==> src/rtl/proc_pkg.sv <==
// Shared types for the 2-bit-opcode processor core.
// Opcode constants, sequencer state encoding and steering bundle.
package proc_pkg;

    localparam logic [1:0] OP_MOV = 2'b00;
    localparam logic [1:0] OP_SLL = 2'b01;
    localparam logic [1:0] OP_NOP = 2'b10;
    localparam logic [1:0] OP_J   = 2'b11;

    typedef enum logic [2:0] {
        ST_IDLE,
        ST_FETCH,
        ST_DECODE,
        ST_EXECUTE,
        ST_WRITEBACK
    } seq_state_e;

    typedef struct packed {
        logic ReadRegAddrSelect;
        logic AluSelect;
        logic WriteRegDataSelect;
    } steer_t;

endpackage

==> src/rtl/steer_decode.sv <==
// Opcode to datapath steering map.
// Purely combinational; every opcode yields a defined value.
module steer_decode
    import proc_pkg::*;
(
    input  logic [1:0] opcode_i,
    output steer_t     steer_o
);

    // mov and sll steer the datapath; nop and j leave it idle
    always_comb begin
        steer_o = '0;
        unique case (1'b1)
            (opcode_i == OP_MOV): begin
                steer_o.ReadRegAddrSelect  = 1'b1;
            end
            (opcode_i == OP_SLL): begin
                steer_o.AluSelect          = 1'b1;
                steer_o.WriteRegDataSelect = 1'b1;
            end
            default: begin
                steer_o = '0;
            end
        endcase
    end

endmodule

==> src/rtl/instr_sequencer.sv <==
// Multi-cycle fetch/decode/execute/writeback sequencer.
// Owns PC and IR and handshakes with instruction memory.
module instr_sequencer
    import proc_pkg::*;
#(
    parameter int INSTR_WIDTH  = 8,
    parameter int PC_WIDTH     = 6,
    parameter int RETIRE_WIDTH = 16
) (
    input  logic                    Clock,
    input  logic                    ResetN,
    input  logic                    Run,
    output logic                    InstrReq,
    output logic [PC_WIDTH-1:0]     InstrAddr,
    input  logic                    InstrAck,
    input  logic [INSTR_WIDTH-1:0]  InstrData,
    output logic [INSTR_WIDTH-1:0]  Instr,
    output logic                    IsJump,
    output logic                    ReadRegAddrSelect,
    output logic                    AluSelect,
    output logic                    WriteRegDataSelect,
    output logic                    WriteEnable,
    output logic                    Busy,
    output logic [RETIRE_WIDTH-1:0] RetiredCount
);

    seq_state_e              state_q, state_d;
    logic [PC_WIDTH-1:0]     pc_q, pc_d;
    logic [INSTR_WIDTH-1:0]  instr_q, instr_d;
    steer_t                  steer_q, steer_d;
    steer_t                  steer_dec;
    logic [RETIRE_WIDTH-1:0] retired_q, retired_d;
    logic [1:0]              opcode;
    logic                    is_long;
    logic                    retire;
    logic                    take_jump;

    assign opcode  = instr_q[INSTR_WIDTH-1:INSTR_WIDTH-2];
    assign is_long = (opcode == OP_MOV) || (opcode == OP_SLL);

    steer_decode u_steer_decode (
        .opcode_i (opcode),
        .steer_o  (steer_dec)
    );

    // State register
    always_ff @(posedge Clock or negedge ResetN) begin
        if (!ResetN) begin
            state_q <= ST_IDLE;
        end else begin
            state_q <= state_d;
        end
    end

    // Next-state logic; Run only matters in IDLE and at retirement
    always_comb begin
        state_d = state_q;
        unique case (state_q)
            ST_IDLE: begin
                if (Run) state_d = ST_FETCH;
            end
            ST_FETCH: begin
                if (InstrAck) state_d = ST_DECODE;
            end
            ST_DECODE: begin
                state_d = ST_EXECUTE;
            end
            ST_EXECUTE: begin
                if (is_long) state_d = ST_WRITEBACK;
                else         state_d = Run ? ST_FETCH : ST_IDLE;
            end
            ST_WRITEBACK: begin
                state_d = Run ? ST_FETCH : ST_IDLE;
            end
            default: begin
                state_d = ST_IDLE;
            end
        endcase
    end

    // Per-state control outputs and retirement strobe
    always_comb begin
        InstrReq    = 1'b0;
        WriteEnable = 1'b0;
        IsJump      = 1'b0;
        Busy        = 1'b1;
        retire      = 1'b0;
        take_jump   = 1'b0;
        unique case (state_q)
            ST_IDLE: begin
                Busy = 1'b0;
            end
            ST_FETCH: begin
                InstrReq = 1'b1;
            end
            ST_EXECUTE: begin
                IsJump    = (opcode == OP_J);
                take_jump = (opcode == OP_J);
                retire    = !is_long;
            end
            ST_WRITEBACK: begin
                WriteEnable = 1'b1;
                retire      = 1'b1;
            end
            default: begin
                Busy = 1'b1;
            end
        endcase
    end

    // Next values for PC, IR, steering and retire counter
    always_comb begin
        pc_d      = pc_q;
        instr_d   = instr_q;
        steer_d   = steer_q;
        retired_d = retired_q;
        if (state_q == ST_FETCH && InstrAck) begin
            instr_d = InstrData;
        end
        if (state_q == ST_DECODE) begin
            steer_d = steer_dec;
        end
        if (retire) begin
            steer_d   = '0;
            retired_d = retired_q + RETIRE_WIDTH'(1);
            if (take_jump) pc_d = instr_q[PC_WIDTH-1:0];
            else           pc_d = pc_q + PC_WIDTH'(1);
        end
    end

    // Architectural registers
    always_ff @(posedge Clock or negedge ResetN) begin
        if (!ResetN) begin
            pc_q      <= '0;
            instr_q   <= '0;
            steer_q   <= '0;
            retired_q <= '0;
        end else begin
            pc_q      <= pc_d;
            instr_q   <= instr_d;
            steer_q   <= steer_d;
            retired_q <= retired_d;
        end
    end

    assign InstrAddr          = pc_q;
    assign Instr              = instr_q;
    assign ReadRegAddrSelect  = steer_q.ReadRegAddrSelect;
    assign AluSelect          = steer_q.AluSelect;
    assign WriteRegDataSelect = steer_q.WriteRegDataSelect;
    assign RetiredCount       = retired_q;

endmodule

==> config.mk <==
export PLATFORM = ihp-sg13g2
export DESIGN_NAME = instr_sequencer
export DESIGN_NICKNAME = d
export VERILOG_FILES = /design/src/rtl/proc_pkg.sv /design/src/rtl/steer_decode.sv /design/src/rtl/instr_sequencer.sv
export SDC_FILE = /design/constraint.sdc
export NUM_CORES = 1
export LEC_CHECK = 0
export BUFFER_PORTS_ARGS = -buffer_cell sg13g2_buf_2
export CORE_MARGIN = 20
export CORE_UTILIZATION = 50
export CTS_CLUSTER_SIZE = 7
export DETAILED_ROUTE_END_ITERATION = 8
export GPL_ROUTABILITY_DRIVEN = 0
export PLACE_DENSITY = 0.8
export SYNTH_ARGS = -nofsm -noshare
export SYNTH_HDL_FRONTEND = slang
export SYNTH_SLANG_ARGS = --single-unit
==> constraint.sdc <==
create_clock -name Clock -period 1.4 [get_ports Clock]
set_clock_uncertainty 0.15 [all_clocks]
set_input_delay 0.21 -clock Clock [delete_from_list [all_inputs] [get_ports Clock]]
set_output_delay 0.21 -clock Clock [all_outputs]
set_load 0.005 [all_outputs]
After elaboration in Yosys (flattened, before gate mapping)
Cells that the tools add are included.
- muxes and demuxes: 15
- reductions and logical operators: 7
- equal/unequal tests: 8
- add/subtract/negate cells: 2
- operators with widths (kind ; count):
    adder 16 x 1 -> 16 bit, second input constant ; 1
    2-to-1 mux 3 bit ; 5
    one-hot mux 3 bit (5 select lines) ; 1
    adder 6 x 1 -> 6 bit, second input constant ; 1
    == test 3 x 2 -> 1 bit, second input constant ; 2
    2-to-1 mux 1 bit ; 6
    2-to-1 mux 6 bit ; 1
    != test 2 bit, second input constant ; 2
    == test 3 x 1 -> 1 bit, second input constant ; 1
    == test 3 bit, second input constant ; 1
    logical NOT 3 bit ; 1
    == test 2 x 1 -> 1 bit, second input constant ; 1
    == test 2 bit, second input constant ; 1
    logical NOT 2 bit ; 1
    2-to-1 mux 2 bit ; 1
    one-hot mux 1 bit (2 select lines) ; 1
    AND reduction 2 bit ; 1
    nonzero test 2 bit ; 1
    logical AND 1 bit ; 1
    logical NOT 1 bit ; 1
    logical OR 1 bit ; 1
- flip-flop bits (word level): 36
- output and inout port bits: 37
- logic and storage cells: 39
- input port bits: 12

Longest topological paths before layout
Gate-level depths: netlist of run 1.
- depth after elaboration: 5
- gate-level depth with buffers: 7
- mapped depth without buffers: 5

Cells and area by module
From an unflattened synthesis of run 1, not the netlist that was laid out.
- cells, all modules: 183
- area total of the unflattened synthesis: 3256.5 sq um
- modules (own cells, without submodules) (module ; instances ; area an instance (sq um) ; cells each ; seq. area each (sq um)):
    instr_sequencer ; 1 ; 3229.3 ; 180 ; 1763.6
    steer_decode ; 1 ; 27.2 ; 3 ; 0.0

Worst setup path before layout of run 1
No wires, ideal clock.
- path kind: register to register
- start: reg state_q[2]
- end: reg retired_q[14] (netlist: RetiredCount[14])
- data required time: 1.127 ns
- clock period less this slack: 1.204 ns
- path buffers: 1
- cell stages (with the launch flop): 7
- arrival: 0.932 ns
- setup slack: 0.196 ns
- path through: dfrbpq_1 buf_8 nor2b_1 a22oi_1 nor3_2 nand4_1 xnor2_1
- word-level cells in the longest chain between the ends: 2
- ends and longest elaborated chain (item ; line ; source):
    from (decl) ; instr_sequencer.sv:27 ; seq_state_e state_q, state_d;
    from (signal assigned) ; instr_sequencer.sv:51 ; state_q <= state_d;
    == test 3 bit or == test 3 x 2 -> 1 bit (tied branches) ; instr_sequencer.sv:89 ; unique case (state_q)
    one-hot mux 1 bit (2 select lines) * ; instr_sequencer.sv:89 ;
    to (signal assigned) ; instr_sequencer.sv:142 ; retired_q <= retired_d;
    to (decl) ; instr_sequencer.sv:32 ; logic [RETIRE_WIDTH-1:0] retired_q, retired_d;
Every way passes the cells marked *; elsewhere a longest branch is shown, timed or not.
A chain may end at the register's enable or synchronous reset.

Worst setup path in the final report of run 1
- start: reg state_q[1]
- end: out IsJump
- word-level cells in the longest chain between the ends: 2
- ends and longest elaborated chain (item ; line ; source):
    == test 3 x 2 -> 1 bit ; instr_sequencer.sv:89 ;
    2-to-1 mux 1 bit ; instr_sequencer.sv:89 ;
    to (decl) ; instr_sequencer.sv:18 ; output logic IsJump,
No other way between the ends.

==> summary.md, run 1 <==
| Metric | Value |
|---|---|
| Status | complete, no violations |
| Synthesized area per cell | 19.4 um2 |
| Inserted Clock Buffers | 9 |
| IO Pins | 49 |
| WS Path Type | reg -> out |
| Seq/Total Area, Yosys | 0.581 |
| Post-route ant nets | 0 |
| Via count | 1,213 |
| Main synth FF type | dfrbpq_1 |
| Die Ht | 117 um |
| Gr ovfl total | 0 |
| Max Transition Viols Final | 0 |
| Starting Density | 0.539 |
| Least-Margin Pin Slew | 0.237 ns |
| Clk slew on worst S/H paths | 0.04 ns |
| Clock Root Buffer | buf_4 |
| Post-layout min period | 1.32 ns |
| Yosys warning count | 1 |
| Area grow syn2layout | 21.6% |
| Rel. slew slack | 0.906 |
| Die X | 117 um |
| Via density | 5.49 |
| Max-cap violations | 0 |
| Power Dens Cells | 902 nW/um2 |
| Post-detail-place hpwl | 4330 um |
| CTS sink count | 35 |
| Slowest cell on crit path | dfrbpq_2 |
| CP startpoint kind | flop |
| Final wirelength | 5450 um |
| Worst-case vdd ir drop | 6.61 mV |
| # setup viols final | 0 |
| Drc violations | 0 |
| Ant diodes | 0 |
| Core Footprint | 5480 um2 |
| WP data arrival | 0.96 ns |
| Leakage | 140 nW |
| CP max stage delay | 0.23 ns |
| Crit path cell chain | and2_1 -> nand3_1 -> inv_2 -> buf_2 |
| DRT iter0 DRCs | 63 |
| First-pass GRT wire length | 8370 um |
| Die ar. | 13,700 um2 |
| Avg WL per Cell | 24.7 um |
| Final Hold Fails | 0 |
| Critical Path RT | 1.04 ns |
| Tap cells | 0 |
| RSZ-0062 raised after global routing | no |
| DR pass1 iterations | 4 |
| Synth Register Bits | 35 |
| Final worst-path cycle share | 0.943 |
| # hold bufs at CTS | 0 |
| Max Freq | 0.758 GHz |
| Max-fanout violation count | 0 |
| Clock latency reported for the late side of the worst-skew pair | 0.22 ns |
| Setup TNS | 0 ns |
| Htree depth | 3 |
| Buffers on Ports | 48 |
| Synth unique cells | 27 |
| Synth Instances | 152 |
| Number of global-route vias before repair | 1,258 |
| Synthesized area | 2950 um2 |
| Hold_ws | 0.00295 ns |
| Clock Tree Buf Depth | 2 |
| Commonest non-fill, non-tap cell in the layout | buf_2 |
| Share of layout cells above drive strength 1 | 0.299 |
| CTS tree | built |
| Total Nets Final | 230 |
| Row count | 19 |
| GRT Util Overall | 0.0566 |
| Worst hold-check path type | in -> reg |
| Worst Setup End Kind | output pin |
| Initial antenna violation count | 0 |
| Commonest non-fill, non-tap cells in the layout | buf_2 (49), dfrbpq_1 (34), xnor2_1 (17), inv_1 (14), nand2_1 (13) |
| Power, Total | 0.00324 W |
| Net count after synthesis | 164 |
| Pin count of the biggest net entering global routing | 9 |
| Maximum fanout along the worst path | 8 |
[sequential cells by signal, summed over array words and instances (netlist names)]
name               count
AluSelect              1
RetiredCount          16
Instr                  8
InstrAddr              6
ReadRegAddrSelect      1
state_q                3
[synthesized netlist by cell type (all sizes together) (3+ instances only)]
master / n / area, um2
dfrbpq: 35 / 1710
nor2: 11 / 83.5
buf: 6 / 78.0
nand4: 6 / 65.3
xnor2: 17 / 247
mux2: 7 / 127
xor2: 3 / 43.5
nand2b: 9 / 81.6
a22oi: 3 / 32.5
nand3: 6 / 54.4
o21ai: 7 / 63.5
inv: 10 / 54.4
a21oi: 3 / 27.2
and2: 3 / 27.2
nand2: 13 / 94.3
nor3: 5 / 59.9
[metrics by stage]
stage	instances	instance area (um2)	worst slack [ns]	utilization
after floorplan	152	2950	0.196	-
final	221	3590	0.0801	0.655
after CTS	220	3570	0.0396	0.650
after detailed placement	206	3400	0.0129	0.620
after global placement	206	3400	0.124	0.620
after global routing	221	3590	0.0217	0.655
[per-layer routing]
layer   track usage  wire [um]
Metal2        0.148       3040
Metal3       0.0864       2390
Metal4            0         18
Metal5            0          0
[logic make-up (layout without fill, tap and decap cells)]
kind of cell	after synthesis	in the layout	synth area share
AOI/OAI and AO/OA	16	16	0.0553
xor gates and xnor gates	20	20	0.0983
buffers and inverters	16	85	0.0449
DFF	35	35	0.581
muxes	7	7	0.0430
and+or+nand+nor	58	58	0.178
[final timing paths]
check,endpoint,start,slack [ns],cells after the start
setup reg to reg,RetiredCount[7]$_DFFE_PN0P_,state_q[1]$_DFFE_PN0P_,0.11,6
max in group asynchronous,state_q[2]$_DFFE_PN0P_,ResetN,0.74,2
hold reg to reg,RetiredCount[15]$_DFFE_PN0P_,RetiredCount[15]$_DFFE_PN0P_,0.13,1
hold / removal,Instr[7]$_DFFE_PN0P_,InstrData[7],0.003,3
min in group asynchronous,Instr[5]$_DFFE_PN0P_,ResetN,0.06,1
setup / recovery,IsJump,state_q[1]$_DFFE_PN0P_,0.08,4
[power by group]
group          total (W)  internal, W  switching (W)
Clock           0.000474     0.000246       0.000228
Sequential       0.00198      0.00179       0.000189
Combinational   0.000789     0.000431       0.000358
[repair_timing]
item / CTS / global route
setup buffers: 0 / 1
pin swaps: 0 / 1
gates resized for setup: 2 / 1
endpoints found under the setup margin: 2 / 6
[worst max-delay path, delay by kind of cell (launching register included)]
| kind | cells | cell delay, ns |
|---|---|---|
| AND/OR/NAND/NOR | 2 | 0.29 |
| flip-flops | 1 | 0.23 |
| buffers and inverters | 2 | 0.22 |
[final cells by class]
class	instances	area, um2
repair buffers	61	548
clock inverters	5	27.2
multi-input cells	101	1110
fillers	272	1890
clock buffers	9	131
inverters	10	56.2
flip-flops and latches	35	1720
Power figures use the tool's default switching activity.
==> inputs of run 2 (changes only) <==
CAP_MARGIN = 20   (was default)
CORE_UTILIZATION = 52   (was 50)
PLACE_DENSITY = 0.83   (was 0.8)
clock period = 1.3 ns   (was 1.4 ns; I/O delays follow)
==> run 2 against run 1 <==
Against the previous run: sequential power increased by 6%; wire length grew 4.9%; cell count rose by 8.1%; highest routed layer unchanged; worst setup slack worse by 0.032 ns; utilization increased by 4.5 points.
==> summary.md, run 2 (synthesized netlist as in run 1, its figures left out) <==
| Metric | Value |
|---|---|
| DRT iter0 DRCs | 68 |
| Critical Path RT | 1.25 ns |
| Die Ht | 115 um |
| Share of layout cells above drive strength 1 | 0.301 |
| Worst Reg2Reg Path Length in Cells | 6 |
| Reg2reg end | RetiredCount[13]$_DFFE_PN0P_ |
| Clk slew on worst S/H paths | 0.04 ns |
| Rel. slew slack | 0.909 |
| # setup viols final | 0 |
| Initial antenna violation count | 0 |
| Core Footprint | 5380 um2 |
| WS Path Type | reg -> reg |
| Worst hold path depth | 2 |
| Least-Margin Pin Slew | 0.227 ns |
| DP Area | 3430 um2 |
| Tap cells | 0 |
| Leakage | 128 nW |
| Hold_ws | 0.00956 ns |
| Inserted Clock Buffers | 9 |
| Placed Cells | 211 |
| Via density | 5.70 |
| WL Metal4 | 98 um |
| Max Freq | 0.799 GHz |
| Drc violations | 0 |
| Max Used Layer | Metal4 |
| Area grow syn2layout | 27.5% |
| Row count | 19 |
| Power Dens Cells | 946 nW/um2 |
| Max-fanout violation count | 0 |
| CTS sink count | 35 |
| IO Pins | 49 |
| CP startpoint kind | flop |
| Final worst-path cycle share | 0.963 |
| Fin area | 3760 um2 |
| Maximum fanout along the worst path | 4 |
| Wl on Metal2 | 3160 um |
| Max-cap violations | 0 |
| DR pass1 iterations | 4 |
| Die ar. | 13,300 um2 |
| WP data arrival | 1.20 ns |
| Post-route ant nets | 0 |
| Htree depth | 3 |
| Post-detail-place hpwl | 4480 um |
| Ant diodes | 0 |
| Starting Density | 0.549 |
| Setup TNS | 0 ns |
| Clock latency reported for the late side of the worst-skew pair | 0.22 ns |
| Avg WL per Cell | 23.9 um |
| Worst Setup End Kind | flop |
| FF-to-FF setup slack | 0.05 ns |
| Gr ovfl total | 0 |
| Non-filler instance count after layout | 239 |
| Clock Tree Buf Depth | 2 |
| Max FFs per register | 16 |
| Final Hold Fails | 0 |
| Worst hold-check path type | in -> reg |
| Commonest non-fill, non-tap cells in the layout | buf_2 (52), dfrbpq_1 (33), buf_1 (23), xnor2_1 (17), inv_1 (14) |
| Post-layout min period | 1.25 ns |
| Worst R2R Start | state_q[2]$_DFFE_PN0P_ |
| Number of global-route vias before repair | 1,276 |
| Buffers on Ports | 48 |
| Total Nets Final | 248 |
| Final wirelength | 5720 um |
| Clock Root Buffer | buf_4 |
| Metal3 wire length | 2450 um |
| Hold EP | Instr[0]$_DFFE_PN0P_ |
| Worst-case vdd ir drop | 8.77 mV |
| Max Transition Viols Final | 0 |
| Status | complete, no violations |
| Pin count of the biggest net entering global routing | 9 |
| Die X | 115 um |
| Via count | 1,363 |
| Commonest non-fill, non-tap cell in the layout | buf_2 |
| GRT Util Overall | 0.0584 |
| Hold path startpoint | InstrData[0] |
| First-pass GRT wire length | 8630 um |
| CTS tree | built |
-- run 2: report_power, final --
part	internal (W)	switching, W	total [W]
logic	0.000503	0.000438	0.000941
clock network	0.000265	0.000254	0.000519
registers	0.00193	0.000174	0.00210
-- run 2: how the worst max path moves through the flow --
stage                      startpoint                           end  cells past startpoint
5_1_grt        state_q[2]$_DFFE_PN0P_  RetiredCount[13]$_DFFE_PN0P_                      6
3_3_place_gp   state_q[2]$_DFFE_PN0P_  RetiredCount[15]$_DFFE_PN0P_                      5
3_5_place_dp   state_q[2]$_DFFE_PN0P_  RetiredCount[14]$_DFFE_PN0P_                      5
2_1_floorplan  state_q[2]$_DFFE_PN0P_  RetiredCount[14]$_DFFE_PN0P_                      6
4_1_cts        state_q[2]$_DFFE_PN0P_  RetiredCount[14]$_DFFE_PN0P_                      5
6_report       state_q[2]$_DFFE_PN0P_  RetiredCount[13]$_DFFE_PN0P_                      6
-- run 2: per-layer routing --
layer / global-route usage / vias to the layer above
Metal2: 0.157 / 632
Metal3: 0.0856 / 26
Metal4: 0 / 0
Metal5: 0 / -
Metal1: - / 705
-- run 2: metrics by stage --
| stage | power (W) | utilization | setup WS [ns] |
|---|---|---|---|
| after global routing | 0.00373 | 0.700 | -0.0121 |
| after floorplan | 0.00261 | - | 0.0955 |
| after CTS | 0.00354 | 0.671 | 0.00607 |
| after global placement | 0.00297 | 0.639 | 0.0828 |
| after detailed placement | 0.00303 | 0.639 | -0.00271 |
| final | 0.00356 | 0.700 | 0.0480 |
-- run 2: repair_timing --
action | 4_1_cts | 5_1_grt
setup buffers | 0 | 10
setup endpoints to repair | 2 | 12
resized for setup | 1 | 8
pin swaps | 1 | 5
hold endpoints to repair | 1 | 3
hold buffers | 1 | 3
-- run 2: area by class of cell --
class | instances | area [um2]
inverters | 10 | 56.2
repair buffers | 79 | 704
clock inverters | 5 | 27.2
fillers | 239 | 1610
flip-flops and latches | 35 | 1720
clock buffers | 9 | 131
multi-input cells | 101 | 1130
-- run 2: critical path, stage by stage, from the launching register on --
cell	delay (ns)
dfrbpq_1	0.20
nor2b_1	0.11
a22oi_1	0.14
nor3_2	0.17
buf_2	0.13
nand3_1	0.10
xnor2_1	0.12
==> inputs of run 3 (changes only) <==
ABC_AREA = 1   (was default)
CORE_UTILIZATION = 51   (was 52)
PLACE_DENSITY = 0.82   (was 0.83)
==> run 3 against run 2 <==
Against the previous run: the run now ends with setup timing unresolved; total power rose by 1.7%; cell count rose by 6.3%; worst hold slack improved by 0.0069 ns; sequential share of layout area fell by 0.13 points; synthesized cell count rose by 2.0%; area after synthesis fell by 5.1%; design area rose by 0.29%; largest cell class unchanged; highest routed layer is now Metal5.
==> summary.md, run 3 <==
| Metric | Value |
|---|---|
| Pin count of the biggest net entering global routing | 9 |
| Max-cap violations | 0 |
| Final worst-path cycle share | 1.11 |
| WP data arrival | 1.39 ns |
| Core Footprint | 5030 um2 |
| Violated checks | setup timing |
| CP startpoint kind | flop |
| Commonest non-fill, non-tap cells in the layout | buf_2 (51), dfrbpq_1 (33), buf_1 (30), inv_1 (21), nand2_1 (16) |
| Worst Setup End Kind | flop |
| Post-layout min period | 1.44 ns |
| Synth top cells by count | dfrbpq_1 (35), inv_1 (17), nor2_1 (17) |
| Die ar. | 13,000 um2 |
| Worst-case vdd ir drop | 14.5 mV |
| Max Transition Viols Final | 0 |
| Die Ht | 114 um |
| Clock Root Buffer | buf_4 |
| Inserted Clock Buffers | 9 |
| Worst hold path depth | 2 |
| Initial antenna violation count | 0 |
| Synthesized area | 2800 um2 |
| Synth top area cells | dfrbpq_1 (61%), nor2_1 (4.4%), a21oi_1 (4.2%) |
| Metal3 wire length | 2350 um |
| First-pass GRT wire length | 8820 um |
| Post-detail-place hpwl | 4620 um |
| Yosys warning count | 1 |
| Row count | 18 |
| Least-Margin Pin Slew | 0.238 ns |
| Max-fanout violation count | 0 |
| Synthesized area per cell | 18.1 um2 |
| Hold_ws | 0.0165 ns |
| Non-filler instance count after layout | 254 |
| Final Hold Fails | 0 |
| Tap cells | 0 |
| DRT iter0 DRCs | 94 |
| Commonest non-fill, non-tap cell in the layout | buf_2 |
| GRT Util Overall | 0.0642 |
| Rel. slew slack | 0.905 |
| Max Used Layer | Metal5 |
| DR pass1 iterations | 4 |
| IO Pins | 49 |
| Leakage | 107 nW |
| Placed Cells | 229 |
| Max Freq | 0.694 GHz |
| CTS sink count | 35 |
| Wl on Metal2 | 3410 um |
| Max FFs per register | 16 |
| Clock latency reported for the late side of the worst-skew pair | 0.22 ns |
| Buffers on Ports | 48 |
| Setup TNS | -0.849 ns |
| Ant diodes | 0 |
| Synth Instances | 155 |
| # setup viols final | 9 |
| Worst setup margin | -0.140 ns |
| Clk slew on worst S/H paths | 0.04 ns |
| Number of global-route vias before repair | 1,386 |
| Area leader, netlist | dfrbpq_1 |
| Synth top area share | 0.612 |
| Status | complete, but fails checks |
| Total Nets Final | 263 |
| Dpl ws | -0.158 ns |
| Power Dens Cells | 959 nW/um2 |
| Worst Reg2Reg Path Length in Cells | 10 |
| Final wirelength | 6010 um |
| Htree depth | 3 |
| Most frequent cell after synthesis | dfrbpq_1 |
| Net count after synthesis | 167 |
| Die X | 114 um |
| Maximum fanout along the worst path | 5 |
| Gr ovfl total | 0 |
| Clock Tree Buf Depth | 2 |
| Worst R2R Start | state_q[0]$_DFFE_PN0P_ |
| RSZ-0062 raised after global routing | yes |
| Area grow syn2layout | 34.7% |
| Starting Density | 0.557 |
| CTS tree | built |
| Share of layout cells above drive strength 1 | 0.307 |
| Hold EP | Instr[3]$_DFFE_PN0P_ |
| FF-to-FF setup slack | -0.14 ns |
| Synth unique cells | 21 |
| Worst hold-check path type | in -> reg |
| Reg2reg end | RetiredCount[15]$_DFFE_PN0P_ |
| Post-route ant nets | 0 |
| Final Util | 0.750 |
| Seq/Total Area, Yosys | 0.612 |
| WS Path Type | reg -> reg |
| Hold path startpoint | InstrData[3] |
| Drc violations | 0 |
| Via density | 5.44 |
| Synth Register Bits | 35 |
| Main synth FF type | dfrbpq_1 |
| Avg WL per Cell | 23.7 um |
| Filler Cell Count | 209 |
| Critical Path RT | 1.25 ns |
| Via count | 1,381 |
| WL Metal4 | 251 um |
[run 3: cell count changes in the layout (fill, tap and decap cells not counted), moves of 6 or more]
| cell | delta |
|---|---|
| xnor2_1 | -11 |
| buf_1 | +7 |
| inv_1 | +7 |
| a21oi_1 | +9 |
| nand2b_1 | -6 |
[run 3: logic make-up after synthesis]
family | synth area share
AOI/OAI and AO/OA | 0.0809
xor gates and xnor gates | 0.0518
buffers and inverters | 0.0460
DFF | 0.612
muxes | 0.0259
and+or+nand+nor | 0.183
[run 3: per-layer routing]
metal | up-vias | global-route usage
Metal5 | - | 0
Metal4 | 2 | 0
Metal2 | 616 | 0.173
Metal1 | 728 | -
Metal3 | 35 | 0.0934
[run 3: final cells by class]
cell class | instances | area [um2] | area share
clock buffers | 9 | 131 | 0.0346
clock inverters | 5 | 27.2 | 0.00721
inverters | 19 | 112 | 0.0298
multi-input cells | 98 | 980 | 0.260
flip-flops and latches | 35 | 1720 | 0.455
repair buffers | 88 | 806 | 0.213
[run 3: timing repair]
item,CTS,global route
gates cloned,0,0
hold buffers,2,1
pin swaps,1,2
resized for setup,7,10
endpoints found under the setup margin,12,22
endpoints found under the hold margin,2,1
setup buffers,1,7
[run 3: where the power goes]
group / internal [W] / switching [W] / total, W
Clock: 0.000265 / 0.000252 / 0.000517
Sequential: 0.00191 / 0.000139 / 0.00205
Combinational: 0.000517 / 0.000532 / 0.00105
Total: 0.00270 / 0.000924 / 0.00362
[run 3: worst max-delay path by stage]
stage                                 from                      endpoint  slack (ns)  depth (start not counted)
floorplan           state_q[1]$_DFFE_PN0P_  RetiredCount[15]$_DFFE_PN0P_       -0.24                          8
global placement    state_q[0]$_DFFE_PN0P_      InstrAddr[2]$_DFFE_PN0P_       -0.04                         10
detailed placement  state_q[0]$_DFFE_PN0P_      InstrAddr[2]$_DFFE_PN0P_       -0.16                         10
CTS                 state_q[0]$_DFFE_PN0P_  RetiredCount[15]$_DFFE_PN0P_       -0.08                         10
global route        state_q[0]$_DFFE_PN0P_  RetiredCount[15]$_DFFE_PN0P_       -0.21                         10
finish              state_q[0]$_DFFE_PN0P_  RetiredCount[15]$_DFFE_PN0P_       -0.14                         10
[run 3: critical path, stage by stage, from the launching register on]
cell,delay [ns]
dfrbpq_2,0.20
inv_4,0.03
nor2_2,0.04
nand3_1,0.12
nand2_2,0.05
nand4_1,0.16
nor3_2,0.12
nand4_1,0.12
buf_4,0.12
nor3_2,0.10
xnor2_1,0.11
[run 3: through the flow]
stage               area (um2)  power [W]
detailed placement        3440    0.00302
finish                    3770    0.00362
global placement          3440    0.00296
global route              3770    0.00381
CTS                       3670    0.00358
floorplan                 2800    0.00250
